This design was run with a modified .lib file in place of the original IHP SG13G2 PDK's. Gate delays, capacitances and power were changed (see the excerpt below), so these are not the results of the original IHP SG13G2. The PDK's .lef, .gds and wire RC files are unchanged.

===== config.mk =====
export PLATFORM = ihp-sg13g2
export DESIGN_NAME = ovo_vote_collector
export DESIGN_NICKNAME = d
export VERILOG_FILES = /design/src/rtl/ovo_vote_collector.sv
export SDC_FILE = /design/constraint.sdc
export NUM_CORES = 1
export LEC_CHECK = 0
export ABC_AREA = 1
export BUFFER_PORTS_ARGS = -buffer_cell sg13g2_buf_2
export CAP_MARGIN = 20
export CORE_AREA = 18 18 185 188
export DETAILED_ROUTE_END_ITERATION = 10
export DIE_AREA = 0 0 203 206
export LIB_FILES = /design/modified/sg13g2_stdcell_typ_1p20V_25C.lib
export PLACE_DENSITY_LB_ADDON = 0.05
export SYNTH_ARGS = -nofsm -noshare
export SYNTH_HDL_FRONTEND = slang
export SYNTH_SLANG_ARGS = --single-unit

===== constraint.sdc =====
create_clock -name clk -period 10.5 [get_ports clk]
set_input_delay 0.525 -clock clk [delete_from_list [all_inputs] [get_ports clk]]
set_output_delay 0.525 -clock clk [all_outputs]
set_load 0.05 [all_outputs]

===== src/rtl/ovo_vote_collector.sv =====
// ovo_vote_collector
//   Drives a free-running sequential binary SVM through every one-vs-one class
//   pair, collects one vote per pair, then picks the class with the most votes.
//
// Ports
//   clk          system clock
//   rst          asynchronous active-high reset
//   start        single-cycle classify request (accepted only when idle)
//   svm_ready    binary SVM round-complete strobe
//   svm_class    binary decision, valid with svm_ready (0 -> class i, 1 -> class j)
//   pair_sel     index of the active (i,j) pair, selects SVM weights/bias
//   busy         high while a classification is in progress
//   label        winning class, held until the next label_valid
//   label_valid  one-cycle pulse when label updates
//   timeout_err  sticky watchdog flag, cleared by the next accepted start
module ovo_vote_collector #(
  parameter int N_CLASSES   = 10,
  parameter int N_FEATURES  = 16,
  parameter int VOTE_WIDTH  = $clog2(N_CLASSES),
  parameter int LABEL_WIDTH = $clog2(N_CLASSES),
  parameter int PAIR_WIDTH  = $clog2(N_CLASSES * (N_CLASSES - 1) / 2)
) (
  input  logic                   clk,
  input  logic                   rst,
  input  logic                   start,
  input  logic                   svm_ready,
  input  logic                   svm_class,
  output logic [PAIR_WIDTH-1:0]  pair_sel,
  output logic                   busy,
  output logic [LABEL_WIDTH-1:0] label,
  output logic                   label_valid,
  output logic                   timeout_err
);

  localparam int N_PAIRS  = N_CLASSES * (N_CLASSES - 1) / 2;
  localparam int WD_LIMIT = N_FEATURES + 2;
  localparam int WD_WIDTH = $clog2(WD_LIMIT + 1);

  typedef enum logic [2:0] {
    S_IDLE,
    S_SYNC,
    S_COLLECT,
    S_ARGMAX,
    S_DONE
  } state_e;

  state_e                 state_q, state_d;
  logic [PAIR_WIDTH-1:0]  pair_q, pair_d;
  logic [LABEL_WIDTH-1:0] i_q, i_d;
  logic [LABEL_WIDTH-1:0] j_q, j_d;
  logic [VOTE_WIDTH-1:0]  votes_q [N_CLASSES];
  logic [VOTE_WIDTH-1:0]  votes_d [N_CLASSES];
  logic [WD_WIDTH-1:0]    wd_q, wd_d;
  logic [WD_WIDTH-1:0]    wd_inc;
  logic [LABEL_WIDTH-1:0] scan_q, scan_d;
  logic [LABEL_WIDTH-1:0] best_idx_q, best_idx_d;
  logic [VOTE_WIDTH-1:0]  best_cnt_q, best_cnt_d;
  logic [LABEL_WIDTH-1:0] label_q, label_d;
  logic                   timeout_q, timeout_d;

  always_comb begin
    state_d    = state_q;
    pair_d     = pair_q;
    i_d        = i_q;
    j_d        = j_q;
    votes_d    = votes_q;
    wd_d       = wd_q;
    scan_d     = scan_q;
    best_idx_d = best_idx_q;
    best_cnt_d = best_cnt_q;
    label_d    = label_q;
    timeout_d  = timeout_q;
    wd_inc     = wd_q + WD_WIDTH'(1);

    case (state_q)
      S_IDLE: begin
        if (start) begin
          state_d   = S_SYNC;
          pair_d    = '0;
          i_d       = '0;
          j_d       = LABEL_WIDTH'(1);
          wd_d      = '0;
          timeout_d = 1'b0;
          for (int c = 0; c < N_CLASSES; c++) begin
            votes_d[c] = '0;
          end
        end
      end

      // The SVM may be mid-round with stale weights; throw that result away.
      S_SYNC: begin
        if (svm_ready) begin
          wd_d    = '0;
          state_d = S_COLLECT;
        end
      end

      S_COLLECT: begin
        if (svm_ready) begin
          wd_d = '0;
          if (svm_class) begin
            votes_d[j_q] = votes_q[j_q] + VOTE_WIDTH'(1);
          end else begin
            votes_d[i_q] = votes_q[i_q] + VOTE_WIDTH'(1);
          end
          if (pair_q == PAIR_WIDTH'(N_PAIRS - 1)) begin
            state_d    = S_ARGMAX;
            pair_d     = '0;
            i_d        = '0;
            j_d        = LABEL_WIDTH'(1);
            scan_d     = '0;
            best_idx_d = '0;
            best_cnt_d = '0;
          end else begin
            // Switch weights now so the round that begins next cycle is clean.
            pair_d = pair_q + PAIR_WIDTH'(1);
            if (j_q == LABEL_WIDTH'(N_CLASSES - 1)) begin
              i_d = i_q + LABEL_WIDTH'(1);
              j_d = i_q + LABEL_WIDTH'(2);
            end else begin
              j_d = j_q + LABEL_WIDTH'(1);
            end
          end
        end
      end

      // Strict '>' keeps the earliest (lowest-index) class on ties.
      S_ARGMAX: begin
        if (votes_q[scan_q] > best_cnt_q) begin
          best_idx_d = scan_q;
          best_cnt_d = votes_q[scan_q];
        end
        if (scan_q == LABEL_WIDTH'(N_CLASSES - 1)) begin
          label_d = best_idx_d;
          state_d = S_DONE;
        end else begin
          scan_d = scan_q + LABEL_WIDTH'(1);
        end
      end

      S_DONE: begin
        state_d = S_IDLE;
      end

      default: begin
        state_d = S_IDLE;
      end
    endcase

    // Watchdog: a healthy SVM produces a ready every N_FEATURES+1 cycles.
    if ((state_q == S_SYNC || state_q == S_COLLECT) && !svm_ready) begin
      if (wd_inc == WD_WIDTH'(WD_LIMIT)) begin
        timeout_d = 1'b1;
        wd_d      = '0;
        state_d   = S_IDLE;
      end else begin
        wd_d = wd_inc;
      end
    end
  end

  always_ff @(posedge clk or posedge rst) begin
    if (rst) begin
      state_q    <= S_IDLE;
      pair_q     <= '0;
      i_q        <= '0;
      j_q        <= LABEL_WIDTH'(1);
      wd_q       <= '0;
      scan_q     <= '0;
      best_idx_q <= '0;
      best_cnt_q <= '0;
      label_q    <= '0;
      timeout_q  <= 1'b0;
      for (int c = 0; c < N_CLASSES; c++) begin
        votes_q[c] <= '0;
      end
    end else begin
      state_q    <= state_d;
      pair_q     <= pair_d;
      i_q        <= i_d;
      j_q        <= j_d;
      wd_q       <= wd_d;
      scan_q     <= scan_d;
      best_idx_q <= best_idx_d;
      best_cnt_q <= best_cnt_d;
      label_q    <= label_d;
      timeout_q  <= timeout_d;
      for (int c = 0; c < N_CLASSES; c++) begin
        votes_q[c] <= votes_d[c];
      end
    end
  end

  assign pair_sel    = pair_q;
  assign busy        = (state_q == S_SYNC) || (state_q == S_COLLECT) || (state_q == S_ARGMAX);
  assign label       = label_q;
  assign label_valid = (state_q == S_DONE);
  assign timeout_err = timeout_q;

endmodule


===== ihp-sg13g2_excerpts/config.mk =====
# Excerpt of ihp-sg13g2/config.mk
# The design's config.mk overrides what is set with ?=.
export DONT_USE_CELLS += \
sg13g2_lgcp_1 \
sg13g2_sighold \
sg13g2_slgcp_1 \
sg13g2_dfrbp_2
export MIN_ROUTING_LAYER    ?= Metal2
export MAX_ROUTING_LAYER    ?= Metal5

===== ihp-sg13g2_excerpts/tech.lef =====
# Excerpt of ihp-sg13g2/lef/sg13g2_tech.lef
LAYER Metal1
  TYPE ROUTING ;
  DIRECTION HORIZONTAL ;
  PITCH 0.42 ;
  WIDTH 0.16 ;
END Metal1
LAYER Metal2
  TYPE ROUTING ;
  DIRECTION VERTICAL ;
  PITCH 0.48 ;
  WIDTH 0.20 ;
END Metal2
LAYER Metal3
  TYPE ROUTING ;
  DIRECTION HORIZONTAL ;
  PITCH 0.42 ;
  WIDTH 0.20 ;
END Metal3
LAYER Metal4
  TYPE ROUTING ;
  DIRECTION VERTICAL ;
  PITCH 0.48 ;
  WIDTH 0.20 ;
END Metal4
LAYER Metal5
  TYPE ROUTING ;
  DIRECTION HORIZONTAL ;
  PITCH 0.42 ;
  WIDTH 0.20 ;
END Metal5
# Excerpt of ihp-sg13g2/lef/sg13g2_stdcell.lef
SITE CoreSite
  CLASS CORE ;
  SIZE 0.48 BY 3.78 ;
END CoreSite

===== ihp-sg13g2_excerpts/setRC.tcl =====
# Excerpt of ihp-sg13g2/setRC.tcl
# kohm/um and pF/um, for estimates until the routed wires are extracted.
set_layer_rc -layer Metal2 -resistance 2.53519E-03 -capacitance 1.69121E-04
set_layer_rc -layer Metal3 -resistance 1.54329E-03 -capacitance 1.82832E-04
set_layer_rc -layer Metal4 -resistance 6.31424E-04 -capacitance 1.66454E-04
set_layer_rc -layer Metal5 -resistance 6.84051E-04 -capacitance 8.57431E-05
set_wire_rc -signal -resistance 2.07259E-03 -capacitance 1.73072E-04
set_wire_rc -clock -resistance 2.48603E-03 -capacitance 1.44812E-04

===== ihp-sg13g2_excerpts/modified/cells.lib =====
/* modified .lib: these are not the original PDK's values */
/* An excerpt, not the whole library; the values are the modified ones that the flow read. It holds,
   for a selection of cell families, the type with the most total area after synthesis (run 1). It
   also covers part of the worst setup path after synthesis (run 1). Delay tables are given for some
   arcs of that path, cut to the rows and columns near its slews and loads. The other tables are
   samples, cut to their first index points. Everything else is left out. */
/* /design/modified/sg13g2_stdcell_typ_1p20V_25C.lib (modified) */
library (sg13g2_stdcell_typ_1p20V_25C) {
  delay_model : table_lookup;
  capacitive_load_unit (1,pf);
  leakage_power_unit : "1pW";
  time_unit : "1ns";
  voltage_unit : "1V";
  input_threshold_pct_fall : 50;
  input_threshold_pct_rise : 50;
  nom_voltage : 1.2;
  output_threshold_pct_fall : 50;
  output_threshold_pct_rise : 50;
  slew_lower_threshold_pct_fall : 20;
  slew_lower_threshold_pct_rise : 20;
  slew_upper_threshold_pct_fall : 80;
  slew_upper_threshold_pct_rise : 80;
  power_lut_template (POWER_7x7ds1) {
    variable_1 : input_transition_time;
    variable_2 : total_output_net_capacitance;
  }
  lu_table_template (TIMING_DELAY_7x7ds1) {
    variable_1 : input_net_transition;
    variable_2 : total_output_net_capacitance;
  }
  power_lut_template (passive_POWER_7x1ds1) {
    variable_1 : input_transition_time;
  }
  cell (sg13g2_a21oi_1) {
    area : 9.072;
    cell_leakage_power : 188.887;
    pin (Y) {
      direction : "output";
      function : "!((A1*A2)+B1)";
      timing () {
        related_pin : "A1";
        timing_sense : negative_unate;
        timing_type : combinational;
        cell_rise (TIMING_DELAY_7x7ds1) {
          index_1 ("0.0186, 0.0966, 0.174");
          index_2 ("0.001, 0.0234");
          values ( \
            "0.0820928, 0.31273", \
            "0.127134, 0.369533", \
            "0.151789, 0.417291" \
          );
        }
      }
    }
    pin (A1) {
      direction : "input";
      capacitance : 0.00286322;
    }
    pin (A2) {
      direction : "input";
      capacitance : 0.00289702;
    }
    pin (B1) {
      direction : "input";
      capacitance : 0.00273438;
    }
  }
  cell (sg13g2_and3_1) {
    area : 12.7008;
    cell_leakage_power : 149.595;
    pin (X) {
      direction : "output";
      function : "(A*B*C)";
      timing () {
        related_pin : "A";
        timing_sense : positive_unate;
        timing_type : combinational;
        cell_rise (TIMING_DELAY_7x7ds1) {
          index_1 ("0.0186, 0.0966, 0.174");
          index_2 ("0.001, 0.0234, 0.039");
          values ( \
            "0.163619, 0.301225, 0.381237", \
            "0.221494, 0.360029, 0.440566", \
            "0.263625, 0.404954, 0.48553" \
          );
        }
      }
    }
    pin (A) {
      direction : "input";
      capacitance : 0.00238358;
    }
    pin (B) {
      direction : "input";
      capacitance : 0.00236355;
    }
    pin (C) {
      direction : "input";
      capacitance : 0.00237113;
    }
  }
  cell (sg13g2_buf_8) {
    area : 23.5872;
    cell_leakage_power : 789.667;
    pin (X) {
      direction : "output";
      function : "A";
      timing () {
        related_pin : "A";
        timing_sense : positive_unate;
        timing_type : combinational;
        cell_rise (TIMING_DELAY_7x7ds1) {
          index_1 ("0.0186, 0.0966, 0.174");
          index_2 ("0.001, 0.1872");
          values ( \
            "0.0916275, 0.211086", \
            "0.153633, 0.27502", \
            "0.193973, 0.31858" \
          );
        }
      }
    }
    pin (A) {
      direction : "input";
      capacitance : 0.00591039;
    }
  }
  cell (sg13g2_dfrbpq_1) {
    area : 48.9888;
    cell_leakage_power : 474.78;
    pin (Q) {
      direction : "output";
      function : "IQ";
      timing () {
        related_pin : "CLK";
        timing_sense : non_unate;
        timing_type : rising_edge;
        cell_rise (TIMING_DELAY_7x7ds1) {
          index_1 ("0.0186, 0.0966");
          index_2 ("0.001, 0.0234");
          values ( \
            "0.278235, 0.39437", \
            "0.345112, 0.46227" \
          );
        }
      }
    }
    pin (CLK) {
      direction : "input";
      capacitance : 0.00274198;
      internal_power () {
        rise_power (passive_POWER_7x1ds1) {
          index_1 ("0.0186, 0.0966, 0.174");
          values ( \
            "0.0100526, 0.00970106, 0.00972508" \
          );
        }
      }
    }
    pin (D) {
      direction : "input";
      capacitance : 0.00140542;
    }
    pin (RESET_B) {
      direction : "input";
      capacitance : 0.00503579;
    }
    ff (IQ,IQN) {
      clear : "RESET_B'";
      clocked_on : "CLK";
      next_state : "D";
    }
  }
  cell (sg13g2_inv_1) {
    area : 5.4432;
    cell_leakage_power : 79.384;
    pin (Y) {
      direction : "output";
      function : "!(A)";
      timing () {
        related_pin : "A";
        timing_sense : negative_unate;
        timing_type : combinational;
        cell_rise (TIMING_DELAY_7x7ds1) {
          index_1 ("0.0186, 0.0966, 0.174");
          index_2 ("0.001, 0.0234, 0.039");
          values ( \
            "0.0374278, 0.154512, 0.233209", \
            "0.0724968, 0.23183, 0.313662", \
            "0.0900159, 0.293075, 0.384451" \
          );
        }
      }
    }
    pin (A) {
      direction : "input";
      capacitance : 0.00197854;
    }
  }
  cell (sg13g2_nand2_1) {
    area : 7.2576;
    cell_leakage_power : 136.493;
    pin (Y) {
      direction : "output";
      function : "!(A*B)";
      internal_power () {
        related_pin : "B";
        rise_power (POWER_7x7ds1) {
          index_1 ("0.0186, 0.0966, 0.174");
          index_2 ("0.001, 0.0234, 0.039");
          values ( \
            "0.00226342, 0.00243461, 0.00240597", \
            "0.00208641, 0.00227666, 0.00228269", \
            "0.0022214, 0.0022051, 0.00224816" \
          );
        }
      }
    }
    pin (A) {
      direction : "input";
      capacitance : 0.00207787;
    }
    pin (B) {
      direction : "input";
      capacitance : 0.00214425;
    }
  }
  cell (sg13g2_nand3_1) {
    area : 9.072;
    pin (Y) {
      direction : "output";
      function : "!(A*B*C)";
      timing () {
        related_pin : "C";
        timing_sense : negative_unate;
        timing_type : combinational;
        cell_fall (TIMING_DELAY_7x7ds1) {
          index_1 ("0.0186, 0.0966");
          index_2 ("0.001, 0.0234, 0.039");
          values ( \
            "0.0634377, 0.213689, 0.316842", \
            "0.0920111, 0.248377, 0.352082" \
          );
        }
      }
    }
    pin (A) {
      direction : "input";
      capacitance : 0.00207343;
    }
    pin (B) {
      direction : "input";
      capacitance : 0.00216683;
    }
    pin (C) {
      direction : "input";
      capacitance : 0.002145;
    }
  }
  cell (sg13g2_nor2_1) {
    area : 7.2576;
    cell_leakage_power : 98.679;
    pin (Y) {
      direction : "output";
      function : "!(A+B)";
      internal_power () {
        related_pin : "B";
        rise_power (POWER_7x7ds1) {
          index_1 ("0.0186, 0.0966");
          index_2 ("0.001, 0.0234");
          values ( \
            "0.0021685, 0.0025741", \
            "0.00208752, 0.0023282" \
          );
        }
      }
    }
    pin (A) {
      direction : "input";
      capacitance : 0.00234132;
    }
    pin (B) {
      direction : "input";
      capacitance : 0.00224768;
    }
  }
  cell (sg13g2_nor2_2) {
    area : 10.8864;
    pin (Y) {
      direction : "output";
      function : "!(A+B)";
      timing () {
        related_pin : "A";
        timing_sense : negative_unate;
        timing_type : combinational;
        cell_fall (TIMING_DELAY_7x7ds1) {
          index_1 ("0.0186, 0.0966");
          index_2 ("0.001, 0.0234");
          values ( \
            "0.0281373, 0.0604721", \
            "0.058179, 0.10944" \
          );
        }
      }
    }
    pin (A) {
      direction : "input";
      capacitance : 0.00446856;
    }
    pin (B) {
      direction : "input";
      capacitance : 0.00431533;
    }
  }
  cell (sg13g2_o21ai_1) {
    area : 9.072;
    cell_leakage_power : 236.817;
    pin (Y) {
      direction : "output";
      function : "!((A1+A2)*B1)";
      timing () {
        related_pin : "A1";
        timing_sense : negative_unate;
        timing_type : combinational;
        cell_rise (TIMING_DELAY_7x7ds1) {
          index_1 ("0.0186, 0.0966");
          index_2 ("0.001, 0.0234");
          values ( \
            "0.111625, 0.373457", \
            "0.159232, 0.427573" \
          );
        }
      }
    }
    pin (A1) {
      direction : "input";
      capacitance : 0.00256238;
    }
    pin (A2) {
      direction : "input";
      capacitance : 0.00253886;
    }
    pin (B1) {
      direction : "input";
      capacitance : 0.00243932;
    }
  }
  cell (sg13g2_or3_1) {
    area : 12.7008;
    cell_leakage_power : 160.938;
    pin (X) {
      direction : "output";
      function : "(A+B+C)";
      timing () {
        related_pin : "A";
        timing_sense : positive_unate;
        timing_type : combinational;
        cell_rise (TIMING_DELAY_7x7ds1) {
          index_1 ("0.0186, 0.0966, 0.174");
          index_2 ("0.001, 0.0234");
          values ( \
            "0.0884423, 0.18111", \
            "0.144456, 0.237663", \
            "0.182537, 0.277241" \
          );
        }
      }
    }
    pin (A) {
      direction : "input";
      capacitance : 0.00173813;
    }
    pin (B) {
      direction : "input";
      capacitance : 0.00169351;
    }
    pin (C) {
      direction : "input";
      capacitance : 0.00161006;
    }
  }
  cell (sg13g2_xnor2_1) {
    area : 14.5152;
    cell_leakage_power : 194.767;
    pin (Y) {
      direction : "output";
      function : "!(A^B)";
      timing () {
        related_pin : "A";
        timing_sense : non_unate;
        timing_type : combinational;
        cell_rise (TIMING_DELAY_7x7ds1) {
          index_1 ("0.0186, 0.0966, 0.174");
          index_2 ("0.001, 0.0234");
          values ( \
            "0.0772425, 0.264709", \
            "0.116352, 0.310388", \
            "0.140647, 0.349841" \
          );
        }
      }
    }
    pin (A) {
      direction : "input";
      capacitance : 0.00483474;
    }
    pin (B) {
      direction : "input";
      capacitance : 0.00437595;
    }
  }
}

The following results are with the modified .lib, not the original.
Yosys cells after proc, flatten, opt, wreduce, memory -nomap -nowiden
Index checks and enable logic that the tools add are counted.
W data, S select, Z words.
{"block": "classes", "n_addsub": 8, "order_cmp": 6, "eq_ne": 16, "mul": 0, "bitwise_logic": 3, "n_mux": 58, "reduce_logical": 18, "div_mod_pow": 0, "shift": 0}
{"op": "$mux W40", "count": 3}
{"op": "$mux W4", "count": 21}
{"op": "$bwmux W40", "count": 2}
{"op": "$pmux W40 S2", "count": 1}
{"op": "$bmux W4 S4", "count": 3}
{"op": "$pmux W4 S2", "count": 5}
{"op": "$demux W4 S4", "count": 2}
{"op": "$mux W3", "count": 7}
{"op": "$add A4 B1 Y4 const B", "count": 5}
{"op": "$mux W5", "count": 4}
{"op": "$mux W6", "count": 3}
{"op": "$ge A5 B5 Y1 const B", "count": 3}
{"op": "$not A4 Y5", "count": 3}
{"op": "$pmux W3 S4", "count": 1}
{"op": "$pmux W6 S2", "count": 1}
{"op": "$reduce_and A4 Y1", "count": 3}
{"op": "$lt A5 B1 Y1 const B", "count": 2}
{"op": "$ne A2 B2 Y1 const B", "count": 5}
{"op": "$pmux W5 S2", "count": 1}
{"op": "$reduce_and A3 Y1", "count": 3}
{"op": "$eq A4 B4 Y1 const B", "count": 2}
{"op": "$add A6 B1 Y6 const B", "count": 1}
{"op": "$eq A3 B2 Y1 const B", "count": 2}
{"op": "$eq A6 B6 Y1 const B", "count": 1}
{"op": "17 further kinds", "count": 25}
{"block": "word_totals", "input_bits": 5, "elab_cells": 129, "n_memories": 0, "out_inout_bits": 13, "latch_bits": 0, "ff_bits": 79, "rom_bits": 0, "mem_bits_rw": 0}

Longest topological paths before layout
Gate-level depths: netlist (run 1).
{"block": "depth", "depth_word": 9, "ltp_mapped": 17, "mapped_depth_nobuf": 15}

Worst setup path after synthesis (run 1)
Ideal clock, no wire load.
{"block": "synth_timing", "path_kind": "register -> register", "startpoint": "register i_q[0]", "endpoint": "register votes_q[26] in the netlist's numbering", "synth_period_minus_slack_ns": 1.953, "required_time_ns": 10.281, "setup_slack_ns": 8.547, "arrival_ns": 1.734, "stages_incl_launch_ff": 15, "cell_sequence": "dfrbpq_1 -> buf_8 -> nor2_2 -> buf_8 -> nand3_1 -> buf_4 -> nor2_2 -> nor3_2 -> nand3_1 -> buf_8 -> nand3_1 -> buf_4 -> nand3_1 -> nand3_1 -> nor2b_1"}
{"block": "synth_via", "elab_chain_len": 9, "elab_cells_between_ends": 14}
{"item": "start: declaration", "line": "49", "rtl": "logic [LABEL_WIDTH-1:0] i_q, i_d;"}
{"item": "start signal: assignment", "line": "180", "rtl": "i_q <= i_d;"}
{"item": "$not A4 Y5 (not written as such) (*)", "line": "104", "rtl": "votes_d[i_q] = votes_q[i_q] + VOTE_WIDTH'(1);"}
{"item": "$bmux W4 S4 (tied with other cells)", "line": "104"}
{"item": "$mux W4 (not written as such) / $logic_and A1 B1 Y1 (equally long branches)", "line": "104"}
{"item": "$mux W4 (not written as such)", "line": "104"}
{"item": "$add A4 B1 Y4 / $demux W4 S4 (equally long branches)", "line": "104"}
{"item": "$bwmux W40 (*)", "line": "104"}
{"item": "$mux W40 (*)", "line": "101", "rtl": "if (svm_class) begin"}
{"item": "$mux W40 (*)", "line": "99", "rtl": "if (svm_ready) begin"}
{"item": "$pmux W40 S2 (*)", "line": "75", "rtl": "case (state_q)"}
{"item": "end signal: indexed assignment", "line": "189", "rtl": "votes_q[c] <= votes_d[c];"}
{"item": "end: declaration", "line": "51", "rtl": "logic [VOTE_WIDTH-1:0] votes_q [N_CLASSES];"}
Every way passes the cells marked *; elsewhere a longest branch is shown, timed or not. The select of a mux whose other input is x is not followed.
A chain may end at the register's enable or synchronous reset.

Final worst setup path (run 1)
{"block": "layout_timing", "startpoint": "register i_q[1]", "endpoint": "register votes_q[25] in the netlist's numbering"}
Same word-level chain as after synthesis.

The excerpt's cells in the synthesized netlist (run 1)
{"lib_cell": "dfrbpq_1", "count": 79, "total_area_um2": 3870.1}
{"lib_cell": "nand2_1", "count": 245, "total_area_um2": 1778.1}
{"lib_cell": "nand3_1", "count": 117, "total_area_um2": 1061.4}
{"lib_cell": "nor2_1", "count": 96, "total_area_um2": 696.7}
{"lib_cell": "inv_1", "count": 83, "total_area_um2": 451.8}
{"lib_cell": "o21ai_1", "count": 33, "total_area_um2": 299.4}
{"lib_cell": "buf_8", "count": 12, "total_area_um2": 283.0}
{"lib_cell": "a21oi_1", "count": 25, "total_area_um2": 226.8}
{"lib_cell": "and3_1", "count": 9, "total_area_um2": 114.3}
{"lib_cell": "nor2_2", "count": 9, "total_area_um2": 98.0}
{"lib_cell": "xnor2_1", "count": 3, "total_area_um2": 43.5}
{"lib_cell": "or3_1", "count": 1, "total_area_um2": 12.7}
{"lib_cell": "other types (19)", "count": 196, "total_area_um2": 1966.6}
{"lib_cell": "all cells", "count": 908, "total_area_um2": 10902.5}

Worst setup path after synthesis (run 1), arc by arc
Ideal clock, no wire load.
{"block": "synth_path_start", "path_kind": "register -> register", "launch_clk_at_ns": 0.0000}
{"lib_cell": "dfrbpq_1", "arc": "CLK -> Q", "edges": "rise -> rise", "input_slew_ns": 0.0000, "output_load_pF": 0.0060, "arc_delay_ns": 0.2882}
{"lib_cell": "buf_8", "arc": "A -> X", "edges": "rise -> rise", "input_slew_ns": 0.0648, "output_load_pF": 0.0295, "arc_delay_ns": 0.1468}
{"lib_cell": "nor2_2", "arc": "A -> Y", "edges": "rise -> fall", "input_slew_ns": 0.0494, "output_load_pF": 0.0058, "arc_delay_ns": 0.0486}
{"lib_cell": "buf_8", "arc": "A -> X", "edges": "fall -> fall", "input_slew_ns": 0.0311, "output_load_pF": 0.0231, "arc_delay_ns": 0.1260}
{"lib_cell": "nand3_1", "arc": "A -> Y", "edges": "fall -> rise", "input_slew_ns": 0.0404, "output_load_pF": 0.0027, "arc_delay_ns": 0.0415}
{"lib_cell": "buf_4", "arc": "A -> X", "edges": "rise -> rise", "input_slew_ns": 0.0422, "output_load_pF": 0.0159, "arc_delay_ns": 0.1570}
{"lib_cell": "nor2_2", "arc": "B -> Y", "edges": "rise -> fall", "input_slew_ns": 0.0561, "output_load_pF": 0.0045, "arc_delay_ns": 0.0413}
{"lib_cell": "nor3_2", "arc": "A -> Y", "edges": "fall -> rise", "input_slew_ns": 0.0414, "output_load_pF": 0.0022, "arc_delay_ns": 0.0984}
{"lib_cell": "nand3_1", "arc": "C -> Y", "edges": "rise -> fall", "input_slew_ns": 0.0656, "output_load_pF": 0.0079, "arc_delay_ns": 0.1278}
{"lib_cell": "buf_8", "arc": "A -> X", "edges": "fall -> fall", "input_slew_ns": 0.1005, "output_load_pF": 0.0238, "arc_delay_ns": 0.1798}
{"lib_cell": "nand3_1", "arc": "B -> Y", "edges": "fall -> rise", "input_slew_ns": 0.0447, "output_load_pF": 0.0049, "arc_delay_ns": 0.0564}
{"lib_cell": "buf_4", "arc": "A -> X", "edges": "rise -> rise", "input_slew_ns": 0.0647, "output_load_pF": 0.0224, "arc_delay_ns": 0.1856}
{"lib_cell": "nand3_1", "arc": "B -> Y", "edges": "rise -> fall", "input_slew_ns": 0.0675, "output_load_pF": 0.0020, "arc_delay_ns": 0.0846}
{"lib_cell": "nand3_1", "arc": "A -> Y", "edges": "fall -> rise", "input_slew_ns": 0.0732, "output_load_pF": 0.0018, "arc_delay_ns": 0.0498}
{"lib_cell": "nor2b_1", "arc": "B_N -> Y", "edges": "rise -> rise", "input_slew_ns": 0.0465, "output_load_pF": 0.0014, "arc_delay_ns": 0.1026}
{"block": "synth_capture", "arrival_ns": 1.7340, "required_time_ns": 10.2813, "setup_slack_ns": 8.5473}

The following results are with the modified .lib, not the original.
==> results of run 1 <==
-- logic make-up after synthesis --
logic type | after synthesis | share of synthesized area (%)
AND/OR/NAND/NOR | 616 | 47.1
XOR/XNOR | 4 | 0.533
AO/OA/AOI/OAI | 65 | 5.54
flip-flops | 79 | 35.5
buffers and inverters | 144 | 11.3
-- layer usage --
layer / global-route usage, % / share of wire (%)
Metal2: 20.4 / 49
Metal3: 14.0 / 46
Metal4: 0.464 / 4.3
Metal5: 0 / 0.019
-- worst reg2reg max path, stage by stage (launching register included) --
cell and delay (ns):
sg13g2_dfrbpq_1 0.51, sg13g2_nor2_2 0.11, sg13g2_buf_1 0.27, sg13g2_nand2_1 0.17, sg13g2_nor2_1 0.08, sg13g2_nor3_2 0.11, sg13g2_nand3_1 0.26, sg13g2_buf_1 0.31
sg13g2_xnor2_1 0.32, sg13g2_buf_1 0.38, sg13g2_nand2b_1 0.14, sg13g2_nand2_1 0.07, sg13g2_nand2_1 0.06, sg13g2_nand2_2 0.05
-- per-stage QoR --
| stage | setup slack (ns) | utilization (%) | hold WS (ns) |
|---|---|---|---|
| after CTS | 7.52 | 41.5 | 0.473 |
| final | 7.45 | 41.5 | 0.472 |
| after global routing | 7.22 | 41.5 | 0.498 |
| after floorplan | 6.84 | - | 0.426 |
| after detailed placement | 7.56 | 38.7 | 0.448 |
| after global placement | 7.64 | 38.7 | 0.449 |
-- path summary, 6_finish.rpt --
kind / from / end / slack [ns]
min in group asynchronous: rst / j_q[2]$_DFFE_PP0P_ / 0.74
max reg2reg: i_q[1]$_DFFE_PP0P_ / votes_q[25]$_DFFE_PP0P_ / 7.45
min: label[1]$_DFFE_PP0P_ / label[1]$_DFFE_PP0P_ / 0.47
max in group asynchronous: rst / votes_q[26]$_DFFE_PP0P_ / 8.08
min reg2reg: label[1]$_DFFE_PP0P_ / label[1]$_DFFE_PP0P_ / 0.47
max: i_q[1]$_DFFE_PP0P_ / votes_q[25]$_DFFE_PP0P_ / 7.45
-- area by class of cell --
type                            instances  share of cell area, %
Multi-Input combinational cell        685                   50.4
Sequential cell                        79                   33.7
Clock buffer                           18                   6.64
Inverter                               98                   5.13
Timing Repair Buffer                   61                   4.12
-- sequential cells by signal, summed over array words and instances, names as in the netlist --
| signal | cells |
|---|---|
| scan_q | 4 |
| j_q | 4 |
| i_q | 4 |
| pair_sel | 6 |
| best_idx_q | 4 |
| wd_q | 5 |
| label | 4 |
| timeout_err | 1 |
| votes_q | 40 |
| best_cnt_q | 4 |
| state_q | 3 |
-- placed cells by master, fill, tap and decap left out, types with 5 or more instances in the layout --
cell | synthesis | routed
sg13g2_nand2_1 | 245 | 245
sg13g2_nand3_1 | 117 | 117
sg13g2_nor2_1 | 96 | 96
sg13g2_inv_1 | 83 | 83
sg13g2_dfrbpq_1 | 79 | 79
sg13g2_buf_1 | 5 | 44
sg13g2_nor2b_1 | 41 | 41
sg13g2_nand2b_1 | 37 | 37
sg13g2_o21ai_1 | 33 | 33
sg13g2_a21oi_1 | 25 | 25
sg13g2_nor3_1 | 22 | 22
sg13g2_nand2_2 | 20 | 20
sg13g2_buf_2 | 18 | 17
sg13g2_buf_16 | 0 | 16
sg13g2_nor2_2 | 9 | 9
sg13g2_inv_2 | 9 | 9
sg13g2_and3_1 | 9 | 9
sg13g2_nand4_1 | 8 | 8
sg13g2_nor3_2 | 7 | 7
sg13g2_a22oi_1 | 6 | 6
sg13g2_inv_4 | 5 | 5
-- power breakdown --
group          total [µW]  internal (µW)  switching [µW]
Sequential            488            448            39.2
Combinational         343            128             214
Clock                 301            208            92.2
==> impl_results.md, run 1 <==
* Number of warnings reported in the yosys synthesis log at 1
* Number of core rows at 44
* Inst Count DP at 923
* Count of cells resized by post-cts repair at 0
* Number of fillers in the final layout at 1,800
* Detailed Routing Iterations Pass 1 at 5
* Clk pin slew, worst setup/hold paths at 0.05 ns
* Count of endpoints failing hold in the final timing report at 0
* Antenna viol nets, final at 0
* Sort of element at the end of the critical path: flip-flop
* Slowest cell on the critical path: sg13g2_dfrbpq_1
* Iter 0 DRT Violations at 433
* Violated checks: fanout limit
* Footprint of the flip-flops and latches at 3870 µm²
* Fin. max-slew vios at 0
* Final-report setup violation count at 0
* Mapped Area at 10,900 µm²
* Worst-margin pin slew at 0.463 ns
* Antenna fix cells at 0
* Area fraction of the dominant cell type after synthesis at 35.5%
* Metal4 WL post-DR at 1.11 mm
* Final nets at 947
* Top Ports at 18
* Ranking of synthesized cells by instance count: 245 x sg13g2_nand2_1, 117 x sg13g2_nand3_1, 96 x sg13g2_nor2_1, 83 x sg13g2_inv_1, 79 x sg13g2_dfrbpq_1
* Normalized max-slew margin at 81.5%
* Unrepaired setup endpoints after global routing: no
* Arrival time of data at the critical path endpoint at 3.30 ns
* Buffer cell driving the clock tree root: sg13g2_buf_8
* Drt drc at 0
* CTS buffer count at 17
* Wirelength per Cell at 27.5 µm
* DIE WIDTH at 203 µm
* Cell with the most instances after synthesis: sg13g2_nand2_1
* Register area share after synthesis at 35.5%
* Critical Path Max Stage Delay at 0.51 ns
* Power per cell area at 98.4 nW/µm²
* Number of violations of the max-capacitance limit at 0
* CP bufs+invs at 3
* Category of the worst setup path launch point: flip-flop
* Total half-perimeter wirelength after legalization and detailed placement at 20.7 mm
* Worst Path Required at 10.75 ns
* Metal2 Wirelength at 12.8 mm
* Total of flip-flops plus latches after synthesis at 79
* Cell taking the most area after synthesis: sg13g2_dfrbpq_1
* Distinct cells, synth at 31
* Global-route usage over all layers at 8.52%
* Total number of clock tree sinks at 79
* Worst path top cell family by delay: simple AND/OR/NAND/NOR gates
* Syn avg cell area at 12.0 µm²
* Sum of negative setup slack at 0 ns
* Vias in the first global route at 5,981
* Ratio of cells with drive above 1 in the final layout at 9.35%
* Setup clock skew after layout at 0.0186 ns
* Lkg Pwr at 1.12 µW
* Total congestion overflow after global routing at 0
* Cells along the critical path: nor2_2 > buf_1 > nand2_1 > nor2_1 > nor3_2 > nand3_1 > buf_1 > xnor2_1 > buf_1 > nand2b_1 > nand2_1 > nand2_1 > nand2_2
* Wire length after detailed routing at 25.9 mm
* Achievable clock frequency at 328 MHz
* Count of inserted tapcells at 0
* Port Buf Inserts at 17
* Minimum clock period after layout at 3.05 ns
* Number of antenna violations at the first check in global routing at 0
* Worst Hold Depth at 2
* Clock tree from TritonCTS: done
* Area of the die at 41,800 µm²
* Htree depth at 4
* Global-route wire length before repair at 40.0 mm
* Count of cell instances traversed by the critical path at 13
* Average via count per standard cell at 6.25
* Power after layout at 1130 µW
* Period utilisation layout at 29.1%
* Leading cell types by total area after synthesis: sg13g2_dfrbpq_1 35%, sg13g2_nand2_1 16%, sg13g2_nand3_1 9.7%
* Placed cell areas at 10,700 µm²
* P&R area growth vs syn at 5.46%
* Class of the tightest hold or removal check: flip-flop to flip-flop
* Post-Layout Inst Area at 11,500 µm²
* Peak supply drop at 0.00385 V
* Area of the core at 27,700 µm²
* Maximum fanout along the worst path at 8
* Post-synth net total at 913
* Max-fanout violation count at 1
* Clock latency reported for the late side of the worst-skew pair at 0.46 ns
* Cts-stage hold buffer count at 0
* Worst Path Class, Setup: flip-flop to flip-flop
* Max Root-Sink Buffers at 2
* Number of instances in the synthesized netlist at 908
* Post-CTS setup buffer count at 0
* Vias after detailed routing at 5,877
* Result of the run: finished with violations
* Final Instance Count excl. Fillers at 941
* Routed wire length on Metal3 at 12.0 mm
* Initial Utilization at 39.4%
* Multi-input logic area at 5800 µm²
* Cells on worst reg2reg path at 13
* Maximum number of pins on one net before global-route repair at 17
* Weighted congestion reported at the end of routability-driven placement at 0.490
* DIE HEIGHT at 206 µm
* Most frequently used flop master after synthesis: sg13g2_dfrbpq_1
No activity file was read; power rests on OpenSTA's default activity.
==> run 2: changes to the inputs <==
==> constraint.sdc (replaced) <==
create_clock -name clk -period 2.66 [get_ports clk]
set_input_delay 0.133 -clock clk [delete_from_list [all_inputs] [get_ports clk]]
set_output_delay 0.133 -clock clk [all_outputs]
set_load 0.05 [all_outputs]
The following results are with the modified .lib, not the original.
==> run 2 against run 1 <==
Compared with the run above:
- the flow still finishes with violations (fanout limit)
- critical path depth fell by 1
- first-iteration DRC count decreased by 32%
- combinational power increased to 4.0 times the previous value
- register-to-register slack got worse by 7.2 ns
- hold slack got worse by 0.34 ns
- total power increased to 4.0 times the previous value
- maximum frequency rose by 25%
- via count up 1.9%
- die area unchanged
- sequential share of layout area decreased by 0.43 points
- clock skew down 0.014 ns
- count of clock-buffer cells in the layout did not move
- critical path type unchanged
- critical endpoint is now votes_q[26]$_DFFE_PP0P_
- highest routed layer unchanged
==> impl_results.md, run 2 (synthesized netlist as in run 1, its figures left out) <==
* Result of the run: finished with violations
* Violated checks: fanout limit
* Origin of the worst min-delay path: start
* Sw Ratio at 30.7%
* Achievable clock frequency at 409 MHz
* Maximum fanout along the worst path at 8
* Worst Hold Slack at 0.135 ns
* Total number of clock tree sinks at 79
* Initial Utilization at 39.4%
* Max-fanout violation count at 1
* Clock tree from TritonCTS: done
* Antenna fix cells at 0
* Wire length after detailed routing at 26.1 mm
* Peak supply drop at 0.00597 V
* Number of antenna violations at the first check in global routing at 0
* Reg-to-reg endpoint: votes_q[26]$_DFFE_PP0P_
* Weighted congestion reported at the end of routability-driven placement at 0.473
* Unrepaired setup endpoints after global routing: no
* Antenna viol nets, final at 0
* Minimum clock period after layout at 2.45 ns
* Cts-stage hold buffer count at 0
* Power per cell area at 385 nW/µm²
* Buffer cell driving the clock tree root: sg13g2_buf_8
* Setup clock skew after layout at 0.00475 ns
* Total congestion overflow after global routing at 0
* Worst-margin pin slew at 0.388 ns
* Htree depth at 4
* Most common cell after layout, fill and taps aside: sg13g2_nand2_1
* P&R area growth vs syn at 6.92%
* Arrival time of data at the critical path endpoint at 2.70 ns
* Top Ports at 18
* Detailed Routing Iterations Pass 1 at 5
* Maximum number of pins on one net before global-route repair at 17
* Area of the core at 27,700 µm²
* Normalized max-slew margin at 84.5%
* Drt drc at 0
* Count of inserted tapcells at 0
* Switching power at 1380 µW
* Wirelength per Cell at 27.2 µm
* Number of violations of the max-capacitance limit at 0
* Clk pin slew, worst setup/hold paths at 0.05 ns
* Port Buf Inserts at 17
* Lkg Pwr at 1.12 µW
* DIE WIDTH at 203 µm
* Clock latency reported for the late side of the worst-skew pair at 0.45 ns
* Global-route wire length before repair at 40.3 mm
* Final Instance Count excl. Fillers at 959
* Number of flip-flops under the largest register name at 40
* Final-report setup violation count at 0
* Sum of negative setup slack at 0 ns
* Vias in the first global route at 5,908
* Iter 0 DRT Violations at 295
* Power share of the sequential group at 43.0%
* Reg-to-reg setup timing slack at 0.21 ns
* Most frequent cells in the layout: 245 x sg13g2_nand2_1, 117 x sg13g2_nand3_1, 96 x sg13g2_nor2_1
* DIE HEIGHT at 206 µm
* Worst Path Class, Setup: flip-flop to flip-flop
* Proportion of power drawn by combinational gates at 30.7%
* Count of endpoints failing hold in the final timing report at 0
* Vias after detailed routing at 5,988
* Average via count per standard cell at 6.24
* Share of total power in the clock network at 26.3%
* Inst Count DP at 936
* Final nets at 965
* Global-route usage over all layers at 8.56%
* Register with the most flip-flops: votes_q
* Worst r2r src: i_q[1]$_DFFE_PP0P_
* Max Root-Sink Buffers at 2
* Internal at 3110 µW
* Fin. max-slew vios at 0
* Ratio of cells with drive above 1 in the final layout at 10.4%
* Worst Hold Depth at 3
* Class of the tightest hold or removal check: input pin to flip-flop
* CTS buffer count at 17
* Min-Delay Endpoint: pair_sel[4]$_DFFE_PP0P_
* Area of the die at 41,800 µm²
* Cells on worst reg2reg path at 12
* Worst Path Required at 2.92 ns
* Number of core rows at 44
* Period utilisation layout at 91.9%
* Sort of element at the end of the critical path: flip-flop
* Total half-perimeter wirelength after legalization and detailed placement at 21.3 mm
* Category of the worst setup path launch point: flip-flop
## run 2: changes by cell type in the layout (fill, tap and decap cells not counted), sizes merged
cell	previous run	this run
buf	79	97
## run 2: routing by layer
metal / share of wire, % / GRT usage, % / wire, µm / up-vias
Metal3: 45 / 13.7 / 11700 / 174
Metal4: 4.1 / 0.0540 / 1070 / 3
Metal2: 51 / 21.5 / 13300 / 2777
Metal1: - / - / - / 3034
Metal5: 0.046 / 0 / 12 / -
## run 2: timing repair
action / in CTS / in global routing
endpoints found under the setup margin: 0 / 30
resized for setup: 0 / 7
setup buffers: 0 / 5
## run 2: how the worst max path moves through the flow
stage / from / end / cells after the start
after floorplan: i_q[0]$_DFFE_PP0P_ / votes_q[26]$_DFFE_PP0P_ / 14
after global placement: state_q[2]$_DFF_PP0_ / votes_q[8]$_DFFE_PP0P_ / 10
after detailed placement: state_q[1]$_DFF_PP0_ / votes_q[8]$_DFFE_PP0P_ / 10
after CTS: state_q[1]$_DFF_PP0_ / votes_q[8]$_DFFE_PP0P_ / 10
after global routing: j_q[2]$_DFFE_PP0P_ / votes_q[19]$_DFFE_PP0P_ / 14
final: i_q[1]$_DFFE_PP0P_ / votes_q[26]$_DFFE_PP0P_ / 12
## run 2: cell type report
cell class / count / area, µm²
clock buffers: 18 / 764
fillers: 1804 / 16000
inverters: 98 / 593
multi-input cells: 685 / 5810
flip-flops and latches: 79 / 3870
repair buffers: 79 / 613
## run 2: power by group through the flow
stage	combinational, µW	clock (µW)	sequential [µW]
2_1_floorplan	1030	0	1940
3_3_place_gp	1350	0	1960
3_5_place_dp	1340	0	1960
4_1_cts	1360	1200	1930
5_1_grt	1530	1250	1960
6_report	1380	1180	1930
## run 2: per-stage QoR
| stage | cell area, µm² | power, µW | util (%) | worst slack (ns) |
|---|---|---|---|---|
| final | 11700 | 4490 | 42.1 | 0.215 |
| after global routing | 11700 | 4740 | 42.1 | 0.0330 |
| after CTS | 11600 | 4490 | 41.9 | 0.0553 |
| after detailed placement | 10800 | 3300 | 39.1 | 0.0926 |
| after global placement | 10800 | 3310 | 39.1 | 0.124 |
| after floorplan | 10900 | 2970 | - | 0.707 |
## run 2: worst max-delay path: stages (launching register included)
cell and delay [ns]:
sg13g2_dfrbpq_2 0.44, sg13g2_nor2_2 0.14, sg13g2_buf_1 0.23, sg13g2_a21oi_1 0.18, sg13g2_nand2_1 0.07, sg13g2_nand2_1 0.04
sg13g2_nand3_1 0.28, sg13g2_nand2_1 0.14, sg13g2_nand2b_1 0.17, sg13g2_buf_1 0.25, sg13g2_nand3_1 0.08, sg13g2_nand3_1 0.12
sg13g2_nor2b_1 0.12
